--- config.mk ---
export PLATFORM = asap7
export DESIGN_NAME = ctrl_unit
export DESIGN_NICKNAME = d
export VERILOG_FILES = /design/src/rtl/ctrl_unit.sv
export SDC_FILE = /design/constraint.sdc
export NUM_CORES = 1
export LEC_CHECK = 0
export BUFFER_PORTS_ARGS = -buffer_cell BUFx2_ASAP7_75t_R
export CORE_ASPECT_RATIO = 1.25
export CORE_MARGIN = 0.5
export CORE_UTILIZATION = 25
export CORNER = BC
export CTS_BUF_LIST = BUFx16f_ASAP7_75t_R
export CTS_CLUSTER_DIAMETER = 8
export DETAILED_ROUTE_END_ITERATION = 8
export PLACE_DENSITY_LB_ADDON = 0.3
export SLEW_MARGIN = 20
export SYNTH_ARGS = -nofsm -noshare
export SYNTH_HDL_FRONTEND = slang
export SYNTH_SLANG_ARGS = --single-unit
--- constraint.sdc ---
# times in ps, capacitances in fF
create_clock -name clk -period 300 [get_ports clk]
set_input_delay 60 -clock clk [delete_from_list [all_inputs] [get_ports clk]]
set_output_delay 60 -clock clk [all_outputs]
set_load 0.5 [all_outputs]
--- src/rtl/ctrl_unit.sv ---
// Multi-cycle instruction sequencer: FETCH -> DECODE -> EXEC -> (WB) -> FETCH, with an absorbing HALT.
// Optional single-step fetch gating is enabled by defining CTRL_SINGLE_STEP_EN.
module ctrl_unit #(
    parameter int unsigned PC_W = 6
) (
    input  logic            clk,
    input  logic            rst,
`ifdef CTRL_SINGLE_STEP_EN
    input  logic            step,
`endif
    input  logic [8:0]      mem_rdata,
    input  logic            mem_ack,
    input  logic            alu_zero,
    output logic            mem_req,
    output logic [PC_W-1:0] pc,
    output logic [2:0]      alu_op,
    output logic [2:0]      rx_sel,
    output logic [2:0]      ry_sel,
    output logic            reg_we,
    output logic            halted
);

    typedef enum logic [2:0] {StFetch, StDecode, StExec, StWb, StHalt} state_e;

    localparam logic [2:0] OpJnz  = 3'b110;
    localparam logic [2:0] OpHalt = 3'b111;

    state_e            state_q, state_d;
    logic [PC_W-1:0]   pc_q, pc_d, pc_inc, jump_tgt;
    logic [8:0]        ir_q, ir_d;
    logic [2:0]        op_q, op_d, rx_q, rx_d, ry_q, ry_d;
    logic              step_ok, fetch_req, fetch_go;

`ifdef CTRL_SINGLE_STEP_EN
    logic step_q, step_d;

    // A step seen outside FETCH stays pending until the next fetch is accepted.
    always_comb begin
        step_d = step_q;
        if (fetch_go) step_d = 1'b0;
        if (step)     step_d = 1'b1;
    end

    always_ff @(posedge clk or posedge rst) begin
        if (rst) step_q <= 1'b0;
        else     step_q <= step_d;
    end

    assign step_ok = step_q;
`else
    assign step_ok = 1'b1;
`endif

    assign fetch_req = (state_q == StFetch) && step_ok;
    assign fetch_go  = fetch_req && mem_ack;
    assign pc_inc    = pc_q + PC_W'(1);
    assign jump_tgt  = PC_W'({rx_q, ry_q});

    always_comb begin
        state_d = state_q;
        pc_d    = pc_q;
        ir_d    = ir_q;
        op_d    = op_q;
        rx_d    = rx_q;
        ry_d    = ry_q;
        unique case (state_q)
            StFetch: begin
                if (fetch_go) begin
                    ir_d    = mem_rdata;
                    state_d = StDecode;
                end
            end
            StDecode: begin
                op_d    = ir_q[8:6];
                rx_d    = ir_q[5:3];
                ry_d    = ir_q[2:0];
                state_d = StExec;
            end
            StExec: begin
                if (op_q == OpJnz) begin
                    pc_d    = alu_zero ? pc_inc : jump_tgt;
                    state_d = StFetch;
                end else if (op_q == OpHalt) begin
                    state_d = StHalt;
                end else begin
                    state_d = StWb;
                end
            end
            StWb: begin
                pc_d    = pc_inc;
                state_d = StFetch;
            end
            StHalt: state_d = StHalt;
            default: state_d = StFetch;
        endcase
    end

    always_ff @(posedge clk or posedge rst) begin
        if (rst) begin
            state_q <= StFetch;
            pc_q    <= '0;
            ir_q    <= '0;
            op_q    <= '0;
            rx_q    <= '0;
            ry_q    <= '0;
        end else begin
            state_q <= state_d;
            pc_q    <= pc_d;
            ir_q    <= ir_d;
            op_q    <= op_d;
            rx_q    <= rx_d;
            ry_q    <= ry_d;
        end
    end

    // Reset leaves the state in FETCH, so the request is masked while rst is high.
    assign mem_req = fetch_req && !rst;
    assign pc      = pc_q;
    assign alu_op  = op_q;
    assign rx_sel  = rx_q;
    assign ry_sel  = ry_q;
    assign reg_we  = (state_q == StWb);
    assign halted  = (state_q == StHalt);

endmodule

=== Word-level counts from Yosys, hierarchy flattened ===
Index checks and enable logic that the tools add are counted.

* Input bits: 13
* Logic and storage cells: 29
* Register bits after elaboration: 27
* Output and inout bits: 18

* Eq/ne operators: 8
* Add/sub/neg operators: 1
* Muxes and demuxes: 7
* Reduce and logical (&&, ||, !) cells: 7

{| class="wikitable"
|+ Operators with widths
! cell !! number
|-
| two-way mux 6 bit || 2
|-
| one-hot mux 3 bit (4 select lines) || 1
|-
| one-hot mux 6 bit (2 select lines) || 1
|-
| equality test 3 bit, second input constant || 3
|-
| two-way mux 3 bit || 3
|-
| adder 6 x 1 -> 6 bit, second input constant || 1
|-
| equality test 3 x 2 -> 1 bit, second input constant || 2
|-
| inequality test 2 bit, second input constant || 2
|-
| AND reduction 2 bit || 2
|-
| equality test 3 x 1 -> 1 bit, second input constant || 1
|-
| logical NOT 3 bit || 1
|-
| logical AND 1 bit || 2
|-
| nonzero test 2 bit || 1
|-
| logical NOT 1 bit || 1
|}

=== Longest topological paths before layout ===
Gate-level depths: netlist of the first run.

* Depth after elaboration: 4
* Mapped depth: 6
* Mapped depth without buffers: 5

=== Worst setup path before layout of the first run ===
No wires, ideal clock.

* Kind: input to output
* Start point: input rst
* End point: output mem_req
* Data required time: 240.0 ps
* Path slack: 92.6 ps
* Arrival: 147.4 ps
* Buffers on the path: 0
* Stages on the path: 2
* Path through: INVx1 -> AND2x2

* Cells in the longest elaborated chain, start to end: 2

{| class="wikitable"
|+ Ends and longest elaborated chain
! item !! RTL line !! RTL
|-
| start: declaration || 7 || <nowiki>input logic rst,</nowiki>
|-
| logical NOT 1 bit || 117 || <nowiki>assign mem_req = fetch_req && !rst;</nowiki>
|-
| logical AND 1 bit || 117 ||
|-
| end: declaration || 14 || <nowiki>output logic mem_req,</nowiki>
|}

Every way passes these cells.

=== Worst setup path after layout of the first run ===
* Start point: register state_q[2]
* End point: output mem_req

* Cells in the longest elaborated chain, start to end: 2

{| class="wikitable"
|+ Ends and longest elaborated chain
! item !! RTL line !! RTL
|-
| start: declaration || 28 || <nowiki>state_e state_q, state_d;</nowiki>
|-
| start signal: assignment || 100 || <nowiki>state_q <= StFetch;</nowiki>
|-
| start signal: assignment || 107 || <nowiki>state_q <= state_d;</nowiki>
|-
| logical NOT 3 bit || 54 || <nowiki>assign fetch_req = (state_q == StFetch) && step_ok;</nowiki>
|-
| logical AND 1 bit || 117 ||
|}

Every way passes these cells.

==> metrics.yaml, run 1 <==
run_status: "complete, no violations"
synth_seq_cells: 27
dieHeight_um: 11.1
max_freq_mhz: 4670
die_w_um: 9.09
grt_pass1_wl_um: 577
relSlewSlack_pct: 65.4
antenna_cells: 0
vdd_drop_max_mv: 5.14
required_ps: 240
seq_area_frac_synth_pct: 50.0
worstSkewPairLatency_ps: 29
worst_setup_path_end_kind: "output pin"
cts_setup_buffers: 0
die-area_sq_um: 101
finalCritPeriodShare_pct: 71.3
dp_hpwl_um: 257
cp-start-kind: "flop"
cts_tree: "built"
grt_max_degree: 28
drv_cap: 0
slowest_delay_ps: 62
avgViaCountPerCell: 5.10
crit_fanout: 9
grt_usage_pct: 4.58
avgRoutedWirePerCell_um: 1.31
cts.clk_slew.worst_paths_ps: 9
power_leakage_nw: 12.5
cts_buffers: 3
grt_overflow: 0
synth.top_cell.area_share_pct: 50.0
cts_root_buffer: "BUFx16f"
worstSetupPathType: "flop to output pin"
drt_iter0_markers: 34
first_global_vias: 1270
routabilityCongestion: 0.515
power_density_nw_per_um2: 29900
port_buffers: 30
synth_area_sq_um: 20.5
fin_util_pct: 32.8
synthCells: 139
setup_tns_ps: 0
ant_nets: 0
drive_gt1_share_pct: 37.8
cts_sinks: 27
io-pin-count: 31
finalWirelength_um: 349
layout_commonest_cell: "BUFx2"
area_growth_pct: 28.8
rows: 37
hp-class: "flop to flop"
drv_slew: 0
fin_hold_ws_ps: 42.6
cp_num_buf_inv: 1
finalCriticalPeriod_ps: 214
final_net_count: 207
layout_common_cells: "BUFx2 (30), DFFASRHQNx1 (27), TIEHIx1 (27)"
cp.arrival_ps: 154
hold_viol_final: 0
avgSynthCellArea_sq_um: 0.147
crit_family: "flip-flops"
final-setup-viol-count: 0
ctsHoldBuffers: 0
fin_ws_ps: 86.0
route.vias.total: 1362
start_util_pct: 25.5
yosys_warnings: 1
first_pass_iters: 3
worst_slew_pin_slew_ps: 111
core_area_sq_um: 80.4
skew_ps: 1.19
cts_buffer_depth: 2
ys_top_cells_by_area: "DFFASRHQNx1 (50%), OA21x2 (13%), NAND2x1 (8.5%), OR3x1 (3.8%), INVx1 (3.6%)"
rsz0062_at_grt: "no"
cts.repair.resized: 0
drc_errors: 0
crit_path_cell_trace: "AND3x1 -> AND2x2 -> BUFx2"
critPathSlowestCell: "DFFASRHQNx1"
dp_slack_ps: 105
yosysTopAreaCell: "DFFASRHQNx1"
h-tree-depth: 1
yosysUniqueCellTypes: 26
-- Yosys cell counts --
| master | number |
|---|---|
| AND2x2 | 2 |
| AND3x1 | 7 |
| AO21x1 | 2 |
| AO31x2 | 1 |
| AOI21x1 | 4 |
| BUFx2 | 1 |
| BUFx3 | 4 |
| BUFx5 | 1 |
| BUFx6f | 1 |
| DFFASRHQNx1 | 27 |
| INVx1 | 17 |
| INVx2 | 2 |
| INVx3 | 1 |
| NAND2x1 | 20 |
| NAND2x2 | 1 |
| NOR2x1 | 1 |
| OA211x2 | 2 |
| OA21x2 | 26 |
| OA31x2 | 1 |
| OAI21x1 | 1 |
| OAI22x1 | 3 |
| OR2x6 | 1 |
| OR3x1 | 9 |
| OR3x2 | 1 |
| OR4x1 | 2 |
| TIEHIx1 | 1 |
-- final cells by class --
type	instances	area, sq um
fill	393	54.0
sequential	27	10.2
multi-input combinational	84	8.57
timing repair buffer	31	2.27
tap	74	2.16
tie	27	1.18
clock buffer	3	0.962
inverter	20	0.933
clock inverter	1	0.0583
-- stage by stage --
step	total power [W]	instances	area [sq um]
floorplan	0.000598	165	21.6
global placement	0.000650	263	25.4
global route	0.000820	267	26.4
finish	0.000788	267	26.4
detailed placement	0.000652	263	25.4
CTS	0.000796	267	26.4
-- power by group --
group | switching [W] | internal, W | leakage [nW]
combinational | 0.000155 | 0.000182 | 8.22
sequential | 0.0000714 | 0.000238 | 3.27
clock | 0.0000500 | 0.0000926 | 1.01
-- sequential cells by signal, summed over array words and instances (netlist names) --
| name | count |
|---|---|
| ir_q | 9 |
| ry_sel | 3 |
| state_q | 3 |
| pc | 6 |
| rx_sel | 3 |
| alu_op | 3 |
-- per-layer routing --
layer  part of all wire, %  track usage (%)  wire [um]  vias to the layer above
M7                       0                0          0                        -
M5                     3.4             1.93         12                        0
M4                     5.4             1.18         19                       16
M6                       0                0          0                        0
M3                      48             8.42        166                       50
M2                      43             11.1        151                      759
M1                       -                -          -                      537
-- logic make-up (layout without fill, tap and decap cells) --
logic type / Yosys count / count (layout) / share of synthesized area (%)
buf+inv: 27 / 55 / 7.91
flops: 27 / 27 / 50.0
other cells: 1 / 27 / 0.214
simple gates: 44 / 44 / 19.7
compound gates: 40 / 40 / 22.2
-- path summary, 6_finish.rpt --
kind | startpoint | slack [ps] | end | cells after the start
setup / recovery | state_q[2] | 86 | mem_req | 3
hold / removal | pc[3] | 43 | pc[3] | 1
setup reg to reg | state_q[1] | 103 | pc[2] | 5
hold reg to reg | pc[3] | 43 | pc[3] | 1
max in group asynchronous | rst | 224 | pc[4] | 3
min in group asynchronous | rst | 58 | ir_q[6] | 3
(Power assumes the default switching activity.)
==> run 2, diff against run 1 <==
==> constraint.sdc (replaced) <==
# times in ps, capacitances in fF
create_clock -name clk -period 200 [get_ports clk]
set_input_delay 40 -clock clk [delete_from_list [all_inputs] [get_ports clk]]
set_output_delay 40 -clock clk [all_outputs]
set_load 0.5 [all_outputs]
==> metrics.yaml, run 2 (same netlist as run 1, synthesis figures left out) <==
worstSkewPairLatency_ps: 29
relSlewSlack_pct: 78.8
cts.clk_slew.worst_paths_ps: 10
ctsHoldBuffers: 0
layout_commonest_cell: "BUFx2"
avgViaCountPerCell: 4.94
hp-class: "primary input to flop"
dp_hpwl_um: 258
drv_cap: 0
rows: 37
cts_buffers: 3
switching_share_pct: 34.8
drv_slew: 0
first_pass_iters: 2
dieHeight_um: 11.1
run_status: "complete, no violations"
worst_slew_pin_slew_ps: 67.9
core_area_sq_um: 80.4
start_util_pct: 25.5
power_density_nw_per_um2: 45000
final_net_count: 212
fillCellCount: 411
switchingPower_w: 0.000420
cts_tree: "built"
area_growth_pct: 31.1
grt_overflow: 0
ant_nets: 0
first_global_vias: 1293
p_int_w: 0.000787
antenna_cells: 0
multiInputGateArea_sq_um: 8.57
vdd_drop_max_mv: 7.66
drive_gt1_share_pct: 39.4
h-tree-depth: 1
max_freq_mhz: 5190
drt_iter0_markers: 5
final-setup-viol-count: 0
io-pin-count: 31
grt_usage_pct: 4.44
fin_util_pct: 33.4
cts_root_buffer: "BUFx16f"
crit_fanout: 9
finalCritPeriodShare_pct: 96.4
cts_buffer_depth: 2
cp-start-kind: "flop"
drc_errors: 0
route.vias.total: 1345
cp_num_buf_inv: 1
cts.repair.resized: 0
hold_viol_final: 0
die-area_sq_um: 101
regMostFlops: "ir_q"
grt_pass1_wl_um: 562
power_leakage_nw: 13.0
worst_setup_path_end_kind: "output pin"
die_w_um: 9.09
rsz0062_at_grt: "no"
cts_sinks: 27
finalWirelength_um: 335
seq_power_share_pct: 37.0
seqCellArea_sq_um: 10.2
skew_ps: 1.60
p_total_w: 0.00121
crit_path_cell_trace: "AND3x1 -> AND2x2 -> BUFx2"
cp.arrival_ps: 153
finalCriticalPeriod_ps: 193
critPathSlowestCell: "DFFASRHQNx1"
routabilityCongestion: 0.503
slowest_delay_ps: 61
largest_register_ffs: 9
worstSetupPathType: "flop to output pin"
avgRoutedWirePerCell_um: 1.23
port_buffers: 30
required_ps: 160
cts_setup_buffers: 0
ff2ff_setup_slack_ps: 30
pwr-share-clk_pct: 18.1
layout_common_cells: "BUFx2 (30), DFFASRHQNx1 (27), TIEHIx1 (27)"
combPwrFrac_pct: 44.9
setup_tns_ps: 0
crit_family: "flip-flops"
grt_max_degree: 28
## run 2: worst register-to-register path: stages, from the launching register on
cell and delay, ps:
DFFASRHQNx1 61, AO31x2 32, OA211x2 36, AOI21x1 9, AND3x1 18
## run 2: worst paths after layout
kind / cells past startpoint / end / from
min reg2reg: 1 / pc[3] / pc[3]
max in group asynchronous: 3 / pc[4] / rst
max reg2reg: 4 / pc[2] / state_q[2]
max: 3 / mem_req / state_q[2]
min: 2 / ir_q[3] / mem_rdata[3]
min in group asynchronous: 3 / alu_op[1] / rst
## run 2: cell type report
class,instances,share of cell area (%)
tie,27,4.40
inverter,20,3.48
multi-input combinational,84,31.9
clock inverter,1,0.326
clock buffer,3,3.59
timing repair buffer,36,10.1
tap,74,8.04
sequential,27,38.1
## run 2: power by group through the flow
stage	registers (W)	logic, W	clock network (W)
floorplan	0.000443	0.000453	0
global placement	0.000451	0.000546	0
detailed placement	0.000452	0.000548	0
CTS	0.000448	0.000549	0.000222
global route	0.000455	0.000573	0.000226
finish	0.000447	0.000542	0.000218
## run 2: per-stage QoR
step	cell area, sq um	hold WS, ps	setup slack (ps)	std cells
floorplan	21.6	40.1	23.6	165
global placement	25.8	41.7	32.8	268
detailed placement	25.8	42.4	31.7	268
CTS	26.8	23.9	6.50	272
global route	26.8	23.0	3.30	272
finish	26.8	24.5	7.25	272
## run 2: metal layers
layer / vias up / wire, um / global-route usage (%)
M7: - / 0 / 0
M6: 0 / 0 / 0
M5: 0 / 13 / 1.98
M4: 16 / 18 / 1.06
M3: 56 / 161 / 8.42
M2: 726 / 141 / 10.4
M1: 547 / - / -
==> run 3, diff against run 2 <==
==> constraint.sdc (replaced) <==
# times in ps, capacitances in fF
create_clock -name clk -period 200 [get_ports clk]
set_input_delay 40 -clock clk [delete_from_list [all_inputs] [get_ports clk]]
set_output_delay 40 -clock clk [all_outputs]
set_load 10 [all_outputs]
==> metrics.yaml, run 3 (same netlist as run 1, synthesis figures left out) <==
critPathSlowestCell: "DFFASRHQNx1"
start_util_pct: 25.5
drt-m2-wl_um: 144
port_buffers: 30
skew_ps: 1.61
worst_setup_path_end_kind: "output pin"
die-area_sq_um: 101
drive_gt1_share_pct: 39.7
drt_iter0_markers: 30
first_global_vias: 1369
final-setup-viol-count: 0
hp-class: "primary input to flop"
grt_max_degree: 28
p_total_w: 0.00143
cts.clk_slew.worst_paths_ps: 10
rows: 37
crit_path_cell_trace: "AND3x1 -> AND2x2 -> BUFx2"
rsz0062_at_grt: "no"
wl_m4_um: 21
die_w_um: 9.09
largest_register_ffs: 9
core_area_sq_um: 80.4
grt_usage_pct: 4.82
relSlewSlack_pct: 79.9
dieHeight_um: 11.1
setup_tns_ps: 0
run_status: "complete, no violations"
crit_family: "flip-flops"
finalWirelength_um: 343
area_growth_pct: 31.4
power_density_nw_per_um2: 53100
cts_setup_buffers: 1
cts_root_buffer: "BUFx16f"
finalCriticalPeriod_ps: 191
drc_errors: 0
worstSetupPathType: "flop to output pin"
hold_viol_final: 0
ctsHoldBuffers: 0
required_ps: 160
worstSkewPairLatency_ps: 29
drv_cap: 0
finalCritPeriodShare_pct: 95.4
grt_overflow: 0
crit_fanout: 3
layout_common_cells: "BUFx2 (30), DFFASRHQNx1 (27), TIEHIx1 (27)"
dr.max_layer_used: "M5"
vdd_drop_max_mv: 7.59
ant_nets: 0
m3_length_um: 163
cp-start-kind: "flop"
antenna_cells: 0
avgRoutedWirePerCell_um: 1.26
slowest_delay_ps: 48
first_pass_iters: 2
cts_sinks: 27
layout_commonest_cell: "BUFx2"
fin_util_pct: 33.5
cp.arrival_ps: 151
dp_hpwl_um: 266
io-pin-count: 31
cts.repair.resized: 0
cts_buffer_depth: 2
cts_tree: "built"
placed_area_sq_um: 25.8
grt_pass1_wl_um: 613
regMostFlops: "ir_q"
cp_num_buf_inv: 1
final_net_count: 213
max_freq_mhz: 5240
power_leakage_nw: 13.1
cts_buffers: 3
stdcell_area_sq_um: 26.9
routabilityCongestion: 0.528
route.vias.total: 1360
h-tree-depth: 1
worst_slew_pin_slew_ps: 64.2
drv_slew: 0
avgViaCountPerCell: 4.98
## run 3: per-layer routing
metal / track usage (%) / vias up
M6: 0 / 0
M5: 2.14 / 0
M4: 1.31 / 16
M2: 11.6 / 735
M7: 0 / -
M1: - / 549
M3: 8.76 / 60
## run 3: worst paths after layout
| path | start | to | slack, ps | cells past startpoint |
|---|---|---|---|---|
| setup / recovery | state_q[1] | mem_req | 9 | 3 |
| hold reg to reg | pc[3] | pc[3] | 42 | 1 |
| max in group asynchronous | rst | pc[0] | 146 | 3 |
| setup reg to reg | state_q[0] | pc[2] | 29 | 5 |
| min in group asynchronous | rst | ir_q[8] | 36 | 3 |
| hold / removal | mem_rdata[8] | ir_q[8] | 25 | 2 |
## run 3: report_power, final
group | switching, W | internal, W | total [W]
Sequential | 0.0000841 | 0.000356 | 0.000440
Clock | 0.0000740 | 0.000139 | 0.000213
Combinational | 0.000474 | 0.000300 | 0.000774
## run 3: final cells by class
| type | instances | area (sq um) |
|---|---|---|
| Clock buffer | 3 | 0.962 |
| Tap cell | 74 | 2.16 |
| Inverter | 20 | 0.933 |
| Clock inverter | 1 | 0.0583 |
| Sequential cell | 27 | 10.2 |
| Fill cell | 413 | 53.5 |
| Timing Repair Buffer | 37 | 2.80 |
| Multi-Input combinational cell | 84 | 8.57 |
| Tie cell | 27 | 1.18 |
## run 3: metrics by stage
step	worst slack, ps	hold WS [ps]	cells
detailed placement	22.7	41.8	268
floorplan	18.7	40.1	165
global placement	23.9	42.2	268
CTS	8.22	24.0	273
global route	4.01	23.2	273
finish	9.21	24.6	273
## run 3: worst reg2reg max path, stage by stage (launching register included)
cell and delay (ps):
DFFASRHQNx1 44, INVx1 20, AO31x2 30, OA211x2 36, AOI21x1 9, AND3x1 18
